File: src/rtl/mul_sequencer.sv
// Sequences one signed multiply: accept, pulse start, wait for done or time out, then hold result for writeback.
// Latency: wb_valid rises k+1 cycles after mul_start when mul_done arrives k cycles after it; one request in flight.
module mul_sequencer #(
    parameter int TIMEOUT = 40
) (
    input  logic        clk,
    input  logic        rst,
    input  logic        req_valid,
    output logic        req_ready,
    input  logic [15:0] req_a,
    input  logic [15:0] req_b,
    input  logic [2:0]  req_dst,
    output logic        mul_start,
    output logic [15:0] mul_a,
    output logic [15:0] mul_b,
    input  logic        mul_done,
    input  logic [15:0] mul_lo,
    input  logic [15:0] mul_hi,
    input  logic        mul_z,
    input  logic        mul_n,
    output logic        wb_valid,
    input  logic        wb_ready,
    output logic [2:0]  wb_dst,
    output logic [15:0] wb_lo,
    output logic [15:0] wb_hi,
    output logic        wb_z,
    output logic        wb_n,
    output logic        busy,
    output logic        timeout_err
);

    typedef enum logic [1:0] {
        IDLE  = 2'd0,
        START = 2'd1,
        WAIT  = 2'd2,
        HOLD  = 2'd3
    } state_t;

    localparam logic [7:0] CNT_LAST = 8'(TIMEOUT - 1);

    state_t      state_q, state_d;
    logic [7:0]  cnt_q, cnt_d;
    logic [15:0] a_q, a_d, b_q, b_d;
    logic [2:0]  dst_q, dst_d;
    logic [15:0] lo_q, lo_d, hi_q, hi_d;
    logic        z_q, z_d, n_q, n_d;
    logic        terr_q, terr_d;

    always_ff @(posedge clk) begin
        if (!rst) begin
            state_q <= IDLE;
            cnt_q   <= '0;
            a_q     <= '0;
            b_q     <= '0;
            dst_q   <= '0;
            lo_q    <= '0;
            hi_q    <= '0;
            z_q     <= 1'b0;
            n_q     <= 1'b0;
            terr_q  <= 1'b0;
        end else begin
            state_q <= state_d;
            cnt_q   <= cnt_d;
            a_q     <= a_d;
            b_q     <= b_d;
            dst_q   <= dst_d;
            lo_q    <= lo_d;
            hi_q    <= hi_d;
            z_q     <= z_d;
            n_q     <= n_d;
            terr_q  <= terr_d;
        end
    end

    always_comb begin
        state_d = state_q;
        cnt_d   = cnt_q;
        a_d     = a_q;
        b_d     = b_q;
        dst_d   = dst_q;
        lo_d    = lo_q;
        hi_d    = hi_q;
        z_d     = z_q;
        n_d     = n_q;
        terr_d  = terr_q;
        case (state_q)
            IDLE: begin
                if (req_valid) begin
                    a_d     = req_a;
                    b_d     = req_b;
                    dst_d   = req_dst;
                    state_d = START;
                end
            end
            START: begin
                cnt_d   = '0;
                state_d = WAIT;
            end
            WAIT: begin
                cnt_d = cnt_q + 8'd1;
                // done is checked first so a result on the last allowed cycle still wins
                if (mul_done) begin
                    lo_d    = mul_lo;
                    hi_d    = mul_hi;
                    z_d     = mul_z;
                    n_d     = mul_n;
                    state_d = HOLD;
                end else if (cnt_q == CNT_LAST) begin
                    terr_d  = 1'b1;
                    lo_d    = '0;
                    hi_d    = '0;
                    z_d     = 1'b1;
                    n_d     = 1'b0;
                    state_d = HOLD;
                end
            end
            HOLD: begin
                if (wb_ready) begin
                    state_d = IDLE;
                end
            end
            default: state_d = IDLE;
        endcase
    end

    assign req_ready   = (state_q == IDLE);
    assign busy        = (state_q != IDLE);
    assign mul_start   = (state_q == START);
    assign wb_valid    = (state_q == HOLD);
    assign mul_a       = a_q;
    assign mul_b       = b_q;
    assign wb_dst      = dst_q;
    assign wb_lo       = lo_q;
    assign wb_hi       = hi_q;
    assign wb_z        = z_q;
    assign wb_n        = n_q;
    assign timeout_err = terr_q;

endmodule

File: config.mk
export PLATFORM = ihp-sg13g2
export DESIGN_NAME = mul_sequencer
export DESIGN_NICKNAME = d
export VERILOG_FILES = /design/src/rtl/mul_sequencer.sv
export SDC_FILE = /design/constraint.sdc
export NUM_CORES = 1
export LEC_CHECK = 0
export BUFFER_PORTS_ARGS = -buffer_cell sg13g2_buf_2
export CORE_MARGIN = 20
export CORE_UTILIZATION = 48
export CTS_BUF_LIST = sg13g2_buf_8
export DETAILED_ROUTE_END_ITERATION = 10
export PLACE_DENSITY = 0.8
export SLEW_MARGIN = 15
export SYNTH_ARGS = -nofsm -noshare
export SYNTH_HDL_FRONTEND = slang
export SYNTH_SLANG_ARGS = --single-unit
File: constraint.sdc
create_clock -name clk -period 1.1 [get_ports clk]
set_input_delay 0.055 -clock clk [delete_from_list [all_inputs] [get_ports clk]]
set_output_delay 0.055 -clock clk [all_outputs]
set_load 0.005 [all_outputs]
---- Word-level counts from Yosys, hierarchy flattened ----
Index checks and enable logic that the tools add are counted.
operators by class
  mux-type cells .......................... 13
  reduce and logical (&&, ||, !) cells .... 8
  add/subtract/negate cells ............... 1
  equality and inequality tests ........... 7
  bitwise logic cells ..................... 1
operator list
  operator                                               number
  two-way mux 16 bit                                     3
  case mux 8 bit (2 select lines)                        1
  adder 8 x 1 -> 8 bit, second input constant            1
  == test 8 x 6 -> 1 bit, second input constant          1
  two-way mux 2 bit                                      4
  case mux 2 bit (4 select lines)                        1
  AND reduction 3 bit                                    2
  nonzero test 2 bit                                     3
  == test 2 bit, second input constant                   2
  two-way mux 1 bit                                      4
  AND reduction 2 bit                                    2
  inequality test 3 bit, second input constant           1
  == test 2 x 1 -> 1 bit, second input constant          1
  zero test 2 bit                                        1
  inequality test 2 x 1 -> 1 bit, second input constant  1
  inequality test 2 bit, second input constant           1
  NOT 1 bit                                              1
storage, ports and cells
  register bits ........................... 80
  word-level logic and storage cells ...... 40

---- Longest topological paths before layout ----
Gate-level depths: netlist of the first run.
  depth after elaboration ................. 4
  gate-level depth with buffers ........... 7
  mapped depth without buffers ............ 4

---- Worst setup path before layout of the first run ----
OpenSTA, ideal clock, no wires.
  path kind ............................... register -> register
  start point ............................. register cnt_q[1]
  end point ............................... register lo_q[14] (netlist: wb_lo[14])
  clock period less this slack ............ 1.095 ns
  library setup time ...................... 0.123 ns
  setup slack ............................. 0.005 ns
  data arrival time ....................... 0.972 ns
  stages on the path, launching flop included .. 7
  data required time ...................... 0.977 ns
  path through ............................ dfrbpq_1 nand3_1 nor4_2 or2_1 buf_8 buf_16 a21oi_2
between the ends
  cells in the longest elaborated chain, start to end .. 3
RTL lines
  what                                  RTL line  source
  start: declaration                    42        logic [7:0] cnt_q, cnt_d;
  start signal: assignment              63        cnt_q <= cnt_d;
  == test 8 x 6 -> 1 bit                108       end else if (cnt_q == CNT_LAST) begin
  nonzero test 2 bit (no source line)   --
  AND reduction 2 bit (no source line)  --
  end signal: assignment                67        lo_q <= lo_d;
  end: declaration                      45        logic [15:0] lo_q, lo_d, hi_q, hi_d;
No other way between the ends.
A chain may end at the register's enable or synchronous reset.

---- Worst setup path after layout of the first run ----
  start point ............................. register state_q[1]
  end point ............................... register lo_q[4] (netlist: wb_lo[4])
between the ends
  cells in the longest elaborated chain, start to end .. 2
RTL lines
  what                                  RTL line  source
  start: declaration                    41        state_t state_q, state_d;
  start signal: assignment              62        state_q <= state_d;
  == test 2 bit                         86        case (state_q)
  AND reduction 2 bit (no source line)  --
No other way between the ends.

==> impl.org, run 1 <==
** STA
- Fin. max-slew vios :: 0
- Setup repair after global routing could not meet its margin everywhere.
- Shortest period the worst path allows :: 1050 ps
- The count of endpoints failing hold in the final timing report was 0.
- Headroom to the max-slew limit came out at 0.932.
- Slew at the pin with the worst max-slew slack :: 170 ps
- Setup violations remaining at the end of the flow were counted as 0.
- The max-fanout violation count came to 1.
- Fmax achieved :: 955 MHz
- Final setup margin :: 53.4 ps
- Final period util :: 0.951
- For the final database, setup skew stands at 2.26 ps.

** Logic synthesis
- A synthesized cell averages 19.0 sq um.
- The cell area that synthesis handed to floorplanning was 7390 sq um.
- Count of warnings emitted by yosys :: 1
- Counting distinct cell types in the post-synthesis netlist gives 27.
- In the synthesized netlist, the number of instances is 390.
- Fraction of synthesized cell area taken by the top area cell type :: 0.530
- Synthesis inferred 80 register bits.
- For this run, the register share of the synthesized area comes to 0.530.
- Largest family of logic cells by synthesized area :: simple AND/OR/NAND/NOR gates
- Of the total synthesized cell area, the portion taken by AND, OR, NAND and NOR gates is 0.194.
- Leading cell types by count after synthesis :: sg13g2_dfrbpq_1, sg13g2_nor2_1, sg13g2_o21ai_1, sg13g2_and2_1, sg13g2_mux2_1
- Dominant register cell in the synthesized netlist :: sg13g2_dfrbpq_1
- The most common cell in the synthesized netlist is sg13g2_dfrbpq_1.
- Dominant cells by area after synthesis :: sg13g2_dfrbpq_1, sg13g2_mux2_1, sg13g2_a21oi_2
- Area leader, netlist :: sg13g2_dfrbpq_1
- After synthesis, the share of cell area in mux cells is 0.0884.
- The compound-cell area share of the yosys netlist is 0.128.
- Post-synthesis xor/xnor area fraction :: 0

** Floorplan
- In this run the count of I/O pins placed on the die edge is 148.
- Overall die height :: 164 um
- Width of the die :: 164 um
- Row count :: 32
- For this configuration, the core starts out at a cell density of 0.493.
- Die outline area :: 26900 sq um
- Tap insertion was completed with 0 tapcells.
- The core region is 15000 sq um.

** Routing
- DRC violations left :: 0
- Max layer used :: Metal5
- Wire segments on Metal3 add up to 7520 um in the final route.
- Via Count :: 3474
- Summed over all layers, the routed wires come to 16300 um.
- Pre-Repair DR Iteration Count :: 4
- Routed wire per std cell :: 24.4 um
- Wire length on Metal4 :: 161 um
- Count of nets left with antenna violations after detail routing :: 0
- Using the TritonRoute via totals, the vias-per-cell ratio works out to 5.21.
- In this run, the number of DRC markers left after iteration 0 of detailed routing was 133.
- Wire length the detailed router placed on Metal2 :: 8620 um

** Global route
- First-pass GRT wire length :: 24800 um
- Number of antenna violations at the first check in global routing :: 0
- All-Layer GR Usage :: 0.0821
- After global routing the overflow that remains totals 0.
- Largest net degree at the start of global routing :: 17
- The number of global-route vias before repair is 3652.

** Critical path
- For the worst flop-to-flop path, the logic depth is 6.
- Endpoint of the lowest-slack register-to-register path :: wb_lo[4]
- For the worst setup path, the data required time is 1200 ps.
- Critical path data arrival time :: 1150 ps
- STA classifies the critical path endpoint as a register.
- Highest net fanout along the worst path :: 8
- The setup check on the worst reg-to-reg path leaves a slack of 50 ps.
- The critical path is of the register to register type.
- R2R Path Start :: state_q[1]
- Startpoint kind of the worst setup timing path :: register

** CTS
- CTS tree :: built
- Clock sink count :: 80
- CTS H-Tree Depth :: 4
- Clock tree synthesis inserted a total of 17 buffers.
- Clock-pin slew was measured on the worst setup and hold paths at 30 ps.
- Maximum clock insertion buffer count :: 2
- Source-to-sink clock delay at the later pin of the worst-skew pair :: 230 ps
- In this run the clock root is driven by a sg13g2_buf_8.

** Final layout
- Multi-input gate area in the final layout :: 3060 sq um
- Fill cell instance count of the final layout :: 743
- Post-route non-filler standard cell count :: 667
- Storage cell area :: 3920 sq um
- Area Overhead vs Synth :: 35.8%
- Fraction of final layout cells sized beyond drive strength 1 :: 0.342
- # nets final :: 743
- The repair_antennas step left the layout with diodes totalling 0.

** Worst hold path
- Cell depth of the worst min-delay path :: 3
- Worst hold path type :: input pin to register
- Worst Hold End :: wb_z
- Hold path startpoint :: mul_z

** Placement
- Before CTS, the worst setup slack after placement is 8.84 ps.
- Total half-perimeter wirelength after legalization and detailed placement :: 13300 um
- Port-buffer cells :: 147
- Counting tap cells, the placed design contains a total of 648 instances.
- Placer congestion estimate :: 0.570

** Status
- The checks that failed: fanout limit.
- Outcome :: complete, but fails checks

** Job
- Count of max-cap constraint violations :: 0

** Power
- Power spread over the standard cell area amounts to 684 nW/um^2.
- Leakage component of the power :: 373 nW
- Across the VDD grid, the largest voltage drop is 8.59 mV.
-- kinds of logic after synthesis --
group | count (synthesis)
and+or+nand+nor | 150
AOI/OAI and AO/OA | 85
DFF | 80
buffers and inverters | 38
muxes | 36
other | 1
-- final cells by class --
type	count	area share
clock buffer	17	0.0399
inverter	6	0.00343
multi-input combinational	271	0.304
sequential	80	0.391
tie	80	0.0578
timing repair buffer	213	0.204
-- repair_timing --
item / in CTS / in global routing
resized for setup: 1 / 11
endpoints found under the setup margin: 1 / 45
gates cloned: 0 / 0
setup buffers: 0 / 1
pin swaps: 0 / 3
hold endpoints to repair: 1 / 0
hold buffers: 1 / 0
-- flip-flops by register name (all words and copies together) (netlist names) --
signal and flops:
wb_n 1, state_q 2, wb_z 1, wb_hi 16, timeout_err 1, mul_b 16, wb_lo 16, wb_dst 3
mul_a 16, cnt_q 8
-- layer usage --
| layer | global-route usage | vias up |
|---|---|---|
| Metal1 | - | 1886 |
| Metal5 | 0 | - |
| Metal2 | 0.205 | 1540 |
| Metal4 | 0 | 2 |
| Metal3 | 0.132 | 46 |
-- worst max path at each step --
stage                          start   endpoint  slack [ps]  cells after the start
after floorplan             cnt_q[1]  wb_lo[14]           5                      6
after CTS                   cnt_q[1]   cnt_q[7]          30                      6
after detailed placement  state_q[1]   wb_lo[4]           9                      6
after global placement    state_q[1]  wb_lo[12]          60                      6
final                     state_q[1]   wb_lo[4]          50                      6
after global routing      state_q[1]   wb_lo[4]         -10                      6
-- critical path, cell delays in order, from the launching register on --
cell	delay (ps)
sg13g2_dfrbpq_1	200
sg13g2_nor2b_2	170
sg13g2_buf_4	150
sg13g2_buf_1	90
sg13g2_and3_1	140
sg13g2_o21ai_1	90
sg13g2_a21oi_2	80
-- power breakdown --
part	total, mW	internal (mW)	switching, mW
combinational	0.827	0.442	0.384
clock	1.86	1.12	0.742
sequential	4.17	4.12	0.0501
total	6.86	5.69	1.18
-- cell usage in the layout, fill, tap and decap left out, types with 27 or more instances in the layout --
cell type / netlist / layout
sg13g2_nor2_1: 41 / 40
sg13g2_tiehi: 1 / 80
sg13g2_buf_8: 1 / 27
sg13g2_buf_2: 5 / 157
sg13g2_and2_1: 37 / 37
sg13g2_and3_1: 34 / 34
sg13g2_a21oi_2: 30 / 30
sg13g2_dfrbpq_1: 80 / 79
sg13g2_buf_1: 19 / 39
sg13g2_o21ai_1: 39 / 39
sg13g2_mux2_1: 36 / 36
-- per-stage QoR --
stage,cell area [sq um],TNS [ps],hold slack (ps),power [mW],util
global placement,9560,0,198,4.98,0.638
floorplan,7970,0,126,4.66,-
CTS,9980,0,39.4,6.88,0.666
finish,10000,0,51.1,6.86,0.670
global route,10000,-26.7,44.7,7.09,0.670
detailed placement,9560,0,201,5.01,0.638
Note: power is estimated with default switching activity, not from simulation.
==> inputs of run 2 (changes only) <==
--- a/config.mk
+++ b/config.mk
@@ -6,11 +6,13 @@
 export NUM_CORES = 1
 export LEC_CHECK = 0
 export BUFFER_PORTS_ARGS = -buffer_cell sg13g2_buf_2
+export CELL_PAD_IN_SITES_DETAIL_PLACEMENT = 1
+export CELL_PAD_IN_SITES_GLOBAL_PLACEMENT = 1
 export CORE_MARGIN = 20
-export CORE_UTILIZATION = 48
+export CORE_UTILIZATION = 38
 export CTS_BUF_LIST = sg13g2_buf_8
 export DETAILED_ROUTE_END_ITERATION = 10
-export PLACE_DENSITY = 0.8
+export PLACE_DENSITY_LB_ADDON = 0.1
 export SLEW_MARGIN = 15
 export SYNTH_ARGS = -nofsm -noshare
 export SYNTH_HDL_FRONTEND = slang
==> impl.org, run 2 (same netlist as run 1, synthesis figures left out) <==
** Power
- Maximum vdd ir drop :: 8.98 mV (+4.6%)
- The sequential share of power came to 0.610 (+0.002).
- Switch share :: 0.170 (-0.00165)
- The leakage power summed over all cells came to 556 nW (+49%).
- Clock network power share :: 0.270 (-0.002)
- Total power of the final layout :: 6.85 mW (-0.25%)
- The proportion of power drawn by combinational gates was 0.120 (about the same).
- Power Dens Cells :: 685 nW/um^2 (+0.16%)
- The cell-internal power is 5.69 mW (about the same).
- Net Sw Power :: 1.16 mW (-1.2%)

** Final layout
- The final standard cell area without fillers is 10000 sq um (-0.42%).
- In the layout the commonest cells are sg13g2_buf_2, sg13g2_tiehi, sg13g2_dfrbpq_1.
- Area Overhead vs Synth :: 35.2%
- Antenna cell count :: 0 (unchanged)
- Fraction of final layout cells sized beyond drive strength 1 :: 0.342 (+0.000554)
- The number of nets in the finished design is 739 (-0.54%).
- Leaving out fill and tap cells, the most frequent cell in the layout is sg13g2_buf_2.
- Finished Core Util :: 0.528 (-0.142)
- The final cell count without fillers is 663 (-0.60%).

** Placement
- Total cell area at the placement stage :: 9550 sq um (about the same)
- Port-buffer cells :: 147 (unchanged)
- Total half-perimeter wirelength after legalization and detailed placement :: 14600 um (+9.4%)
- The number of cells after detailed placement was 645 (-0.46%).
- Placer congestion estimate :: 0.535 (-6.2%)

** CTS
- The number of clock sinks came to 80 (unchanged).
- CTS tree :: built
- Post-CTS setup buffers :: 0 (unchanged)
- Maximum clock insertion buffer count :: 2 (unchanged)
- The clock buffer count from CTS is 17 (unchanged).
- The maximum level of the CTS H-tree was 4 (unchanged).
- Root Buffer :: sg13g2_buf_8
- The insertion delay to the later sink of the worst-skew pair was 230 ps (about the same).
- The clock transition at the registers of the reported paths came to 30 ps (about the same).

** Global route
- The remaining global-route overflow is 0 (unchanged).
- The initial antenna violation count came to 0 (unchanged).
- Vias in the first global route :: 3876 (+6.1%)
- First-pass GRT wire length :: 26600 um (+7.3%)
- Largest net degree at the start of global routing :: 17 (unchanged)
- The global routing usage summed across all routing layers is 0.0746 (-0.00750).

** Critical path
- Endpoint kind of the worst setup timing path :: register
- Among the stages of the critical path, the cell type that occurs most often is sg13g2_or2_1.
- The required time reported for the critical path endpoint was 1200 ps (about the same).
- Category of cells accounting for the largest share of critical-path delay :: simple AND/OR/NAND/NOR gates
- Startpoint kind of the worst setup timing path :: register
- Critical path data arrival time :: 1150 ps (about the same)
- By startpoint and endpoint, the worst setup path is classified as register to register.
- The buffering stage count on the worst path with inverters included was 2 (unchanged).
- The critical path goes through or2_1 > nor4_2 > or2_1 > buf_4 > buf_8 > a21oi_2.
- Crit path largest cell delay :: 210 ps (about the same)
- Critical path's slowest cell :: sg13g2_dfrbpq_2
- The largest fanout on the critical path is 8 (unchanged).

** STA
- The number of max-slew violations in the final report came to 0 (unchanged).
- The max-fanout violation count is 1 (unchanged).
- Setup violators final :: 0 (unchanged)
- The relative slew slack came to 0.932 (about the same).
- The slew at the pin closest to its max-slew limit was 170 ps (-0.242 ps).
- The count of endpoints failing hold in the final timing report was 0 (unchanged).
- Fmax achieved :: 959 MHz (+0.40%)
- The final worst hold slack was 49.4 ps (-1.62 ps).
- The final clock period utilization by the worst path was 0.948 (-0.00379).
- Final setup skew :: 2.81 ps (+0.558 ps)
- The final critical delay including setup and external delays was 1040 ps (-4.17 ps).
- Setup repair after global routing could not meet its margin everywhere.

** Routing
- The total length of routed wires was 17700 um (+8.8%).
- Average vias per placed instance :: 5.17 (-0.67%)
- The via count came to 3430 (-1.3%).
- The routed length per placed instance was 26.7 um (+9.4%).
- Starting DRC count in detailed routing :: 147 (+11%)
- Count of nets left with antenna violations after detail routing :: 0 (unchanged)
- The residual DRC count is 0 (unchanged).
- Pre-Repair DR Iteration Count :: 4 (unchanged)

** Floorplan
- The initial core utilization was 0.390 (-0.103).
- Die outline area :: 32200 sq um (+20%)
- The number of top-level pins was 148 (unchanged).
- Row count :: 36 (+13%)
- The horizontal extent of the die came to 179 um (+9.4%).
- Core Box Area :: 18900 sq um (+26%)
- The number of tapcells is 0 (unchanged).
- Overall die height :: 179 um (+9.4%)

** Status
- The run finished, with violations left.
- The final reports fail on fanout limit.

** Job
- Count of max-cap constraint violations :: 0 (unchanged)

** Worst hold path
- The min-delay analysis places its worst path in the category input pin to register.
-- run 2: cell count changes in the layout (fill, tap and decap cells not counted), sizes merged --
cell and delta:
buf -4
-- run 2: cell type report --
class / count / area, sq um
Sequential cell: 80 / 3920
Multi-Input combinational cell: 271 / 3050
Inverter: 6 / 32.7
Timing Repair Buffer: 209 / 2010
Fill cell: 1302 / 8940
Clock buffer: 17 / 401
Tie cell: 80 / 581
-- run 2: path summary, 6_finish.rpt --
kind | to | slack (ps) | cells past startpoint | startpoint
worst max-delay path | wb_lo[6] | 60 | 6 | cnt_q[4]
worst min-delay path | wb_z | 50 | 3 | mul_z
worst max register to register | wb_lo[6] | 60 | 6 | cnt_q[4]
worst min register to register | timeout_err | 290 | 2 | timeout_err
-- run 2: power by group through the flow --
stage | Combinational [mW] | Clock (mW) | Sequential [mW]
after global placement | 0.799 | 0 | 4.21
final | 0.820 | 1.85 | 4.18
after CTS | 0.827 | 1.91 | 4.18
after detailed placement | 0.816 | 0 | 4.21
after global routing | 0.907 | 2.02 | 4.18
after floorplan | 0.461 | 0 | 4.20
-- run 2: through the flow --
stage               setup TNS, ps  worst slack [ps]
CTS                             0             0.879
detailed placement          -2.85             -2.85
global route                 -118             -21.7
global placement                0              31.2
floorplan                       0              5.18
finish                          0              57.6
-- run 2: repair_timing --
action	CTS	global route
gates resized for setup	2	7
hold endpoints to repair	1	0
hold buffers	1	0
cloned	0	0
endpoints found under the setup margin	3	58
pin swaps	0	3
-- run 2: layer usage --
metal,share of wire,routed length [um],track usage,vias up
Metal3,0.44,7850,0.120,26
Metal2,0.55,9780,0.186,1526
Metal4,0.0056,99,0,0
Metal5,0,0,0,-
Metal1,-,-,-,1878
-- run 2: worst min-delay path, delay by kind of cell --
family | cells | cell delay (ps)
simple gates | 1 | 50
buf+inv | 1 | 60
compound gates | 1 | 60
==> inputs of run 3 (changes only) <==
--- a/config.mk
+++ b/config.mk
@@ -9,11 +9,13 @@
 export CELL_PAD_IN_SITES_DETAIL_PLACEMENT = 1
 export CELL_PAD_IN_SITES_GLOBAL_PLACEMENT = 1
 export CORE_MARGIN = 20
-export CORE_UTILIZATION = 38
+export CORE_UTILIZATION = 42
 export CTS_BUF_LIST = sg13g2_buf_8
 export DETAILED_ROUTE_END_ITERATION = 10
+export MAX_ROUTING_LAYER = Metal4
 export PLACE_DENSITY_LB_ADDON = 0.1
 export SLEW_MARGIN = 15
 export SYNTH_ARGS = -nofsm -noshare
 export SYNTH_HDL_FRONTEND = slang
 export SYNTH_SLANG_ARGS = --single-unit
+export TNS_END_PERCENT = 50
==> constraint.sdc (replaced) <==
create_clock -name clk -period 1 [get_ports clk]
set_input_delay 0.05 -clock clk [delete_from_list [all_inputs] [get_ports clk]]
set_output_delay 0.05 -clock clk [all_outputs]
set_load 0.005 [all_outputs]
==> impl.org, run 3 (same netlist as run 1, synthesis figures left out) <==
** Power
- The worst-case vdd ir drop came to 10.1 mV (+12%).
- Leakage component of the power :: 419 nW (-25%)
- Power Dens Cells :: 755 nW/um^2 (+10%)

** CTS
- Number of buffers inserted during clock tree synthesis :: 17 (unchanged)
- The maximum level of the CTS H-tree was 4 (unchanged).
- The number of clock sinks came to 80 (unchanged).
- The number of buffers on the longest clock path was 2 (unchanged).
- The clock transition at the registers of the reported paths is 30 ps (about the same).
- TritonCTS built the clock tree.
- Root Buffer :: sg13g2_buf_8
- Source-to-sink clock delay at the later pin of the worst-skew pair :: 230 ps (about the same)

** Routing
- The average via count per standard cell is 5.15 (-0.47%).
- Max layer used :: Metal4
- Wire length on Metal4 :: 162 um (+64%)
- Wire length the detailed router placed on Metal2 :: 10800 um (+10%)
- Post-Route WL :: 18600 um (+4.9%)
- The number of detailed-routing iterations run before antenna repair came to 4 (unchanged).
- The residual DRC count is 0 (unchanged).
- Routed wire per std cell :: 27.0 um (+0.82%)
- Via Count :: 3553 (+3.6%)
- The number of nets with antenna violations after detailed routing came to 0 (unchanged).
- The iteration-0 DRC count of the detailed router is 127 (-14%).
- The wire length on Metal3 is 7650 um (-2.6%).

** Placement
- The sum of net half-perimeters after detailed placement was 14600 um (about the same).
- The final weighted congestion of routability-driven global placement was 0.661 (+23%).
- Post-place setup slack :: -38.1 ps (-35.2 ps)
- Placed cells :: 653 (+1.2%)
- Port-buffer cells :: 147 (unchanged)

** Final layout
- Post-route non-filler standard cell count :: 690 (+4.1%)
- In the layout the commonest cells are sg13g2_buf_2, sg13g2_tiehi, sg13g2_dfrbpq_1.
- The library cell used most frequently in the layout, excluding fill and tap cells, is sg13g2_buf_2.
- From synthesis to final layout, the design area changed by 39.6%.
- Antenna cell count :: 0 (unchanged)
- Fill cell instance count of the final layout :: 1147 (-12%)
- The share of final-layout standard cells stronger than drive strength 1 is 0.346 (+0.00399).
- The number of nets in the finished design came to 752 (+1.8%).

** Worst hold path
- Hold path startpoint :: mul_z
- Worst hold path type :: input pin to register
- Worst Hold End :: wb_z
- The worst hold path depth is 3 (unchanged).

** STA
- Max-fanout violation count :: 1 (unchanged)
- Final setup skew :: 5.35 ps (+2.54 ps)
- The worst setup margin was 1.29 ps (-56.3 ps).
- Shortest period the worst path allows :: 999 ps (-43.7 ps)
- The count of endpoints failing hold in the final timing report was 0 (unchanged).
- The number of max-slew violations in the final report is 0 (unchanged).
- Slew at the pin with the worst max-slew slack :: 186 ps (+16.0 ps)
- The final clock period utilization by the worst path came to 0.999 (+0.0511).
- The upper clock frequency limit is 1000 MHz (+4.4%).
- Setup violators final :: 0 (unchanged)
- Relative slew slack :: 0.926 (-0.00636)
- Setup repair after global routing could not meet its margin everywhere.

** Global route
- The initial antenna violation count came to 0 (unchanged).
- The maximum number of pins on one net before global-route repair is 17 (unchanged).
- The remaining global-route overflow is 0 (unchanged).
- All-Layer GR Usage :: 0.116 (+0.0415)
- First-pass GRT wire length :: 27800 um (+4.6%)
- Vias in the first global route :: 3906 (+0.77%)

** Critical path
- STA classifies the critical path startpoint as a register.
- The endpoint identified for the worst register-to-register timing path is cnt_q[7].
- The worst setup slack for register-to-register paths is 1 ps (-60 ps).
- Cells on worst reg2reg path :: 6 (unchanged)
- Data required, critical path :: 1110 ps (-90 ps)
- Endpoint kind of the worst setup timing path :: register
- Critical setup path kind :: register to register
- In this run the critical register-to-register path is launched from cnt_q[1].
- Critical path data arrival time :: 1110 ps (-40 ps)
- The largest fanout on the critical path came to 5 (-3).

** Floorplan
- The floorplan die height came to 173 um (-3.8%).
- Die outline area :: 29800 sq um (-7.4%)
- IO Count :: 148 (unchanged)
- The horizontal extent of the die is 173 um (-3.8%).
- The core area came to 17000 sq um (-10%).
- Number of tapcells :: 0 (unchanged)
- Starting Density :: 0.434 (+0.0439)
- The floorplan row count is 34 (-5.6%).

** Job
- Count of max-cap constraint violations :: 0 (unchanged)

** Status
- Violated checks :: fanout limit
- Outcome :: complete, but fails checks
run 3: worst max path at each step:
| stage | start | slack (ps) | end | cells past startpoint |
|---|---|---|---|---|
| floorplan | cnt_q[1] | -60 | wb_lo[14] | 6 |
| global placement | state_q[1] | -10 | mul_a[13] | 6 |
| detailed placement | cnt_q[6] | -40 | wb_lo[11] | 5 |
| CTS | cnt_q[6] | 0.8 | wb_hi[9] | 6 |
| global route | cnt_q[7] | -70 | wb_hi[9] | 6 |
| finish | cnt_q[1] | 1 | cnt_q[7] | 6 |
run 3: per-layer routing:
layer | vias up | global-route usage
Metal1 | 1915 | -
Metal2 | 1604 | 0.220
Metal3 | 34 | 0.125
Metal4 | 0 | 0.000618
Metal5 | - | -
run 3: where the power goes:
part           total [mW]  internal [mW]  switching, mW
Clock                2.22           1.28          0.943
Sequential           4.59           4.54         0.0581
Combinational       0.969          0.526          0.443
Total                7.79           6.34           1.44
run 3: final cells by class:
type	instances	area [sq um]	share of cell area
sequential	80	3930	0.381
multi-input combinational	271	3070	0.298
timing repair buffer	222	2230	0.216
tie	80	581	0.0563
clock buffer	17	401	0.0389
clock inverter	14	76.2	0.00739
inverter	6	34.5	0.00334
run 3: worst max-delay path, stage by stage (launching register included):
cell             delay, ps
sg13g2_dfrbpq_2        180
sg13g2_nand3_1         110
sg13g2_buf_1           150
sg13g2_nor4_2          180
sg13g2_buf_1           110
sg13g2_a21oi_1          70
sg13g2_nand2b_1         80
run 3: what timing repair did:
item                                   in CTS  in global routing
resized for setup                           7                 10
setup buffers                               0                  5
pin swaps                                   1                  2
endpoints found under the hold margin       1                  0
setup endpoints to repair                  59                 58
hold buffers                                1                  0
run 3: per-stage QoR:
step / power [mW] / setup TNS (ps) / util / hold WS [ps] / area (sq um)
4_1_cts: 7.82 / 0 / 0.600 / 37.6 / 10200
3_3_place_gp: 5.54 / -85.0 / 0.570 / 201 / 9700
3_5_place_dp: 5.57 / -742 / 0.570 / 212 / 9700
5_1_grt: 8.07 / -1800 / 0.606 / 41.3 / 10300
6_report: 7.79 / 0 / 0.606 / 46.3 / 10300
2_1_floorplan: 5.13 / -1660 / - / 121 / 7980
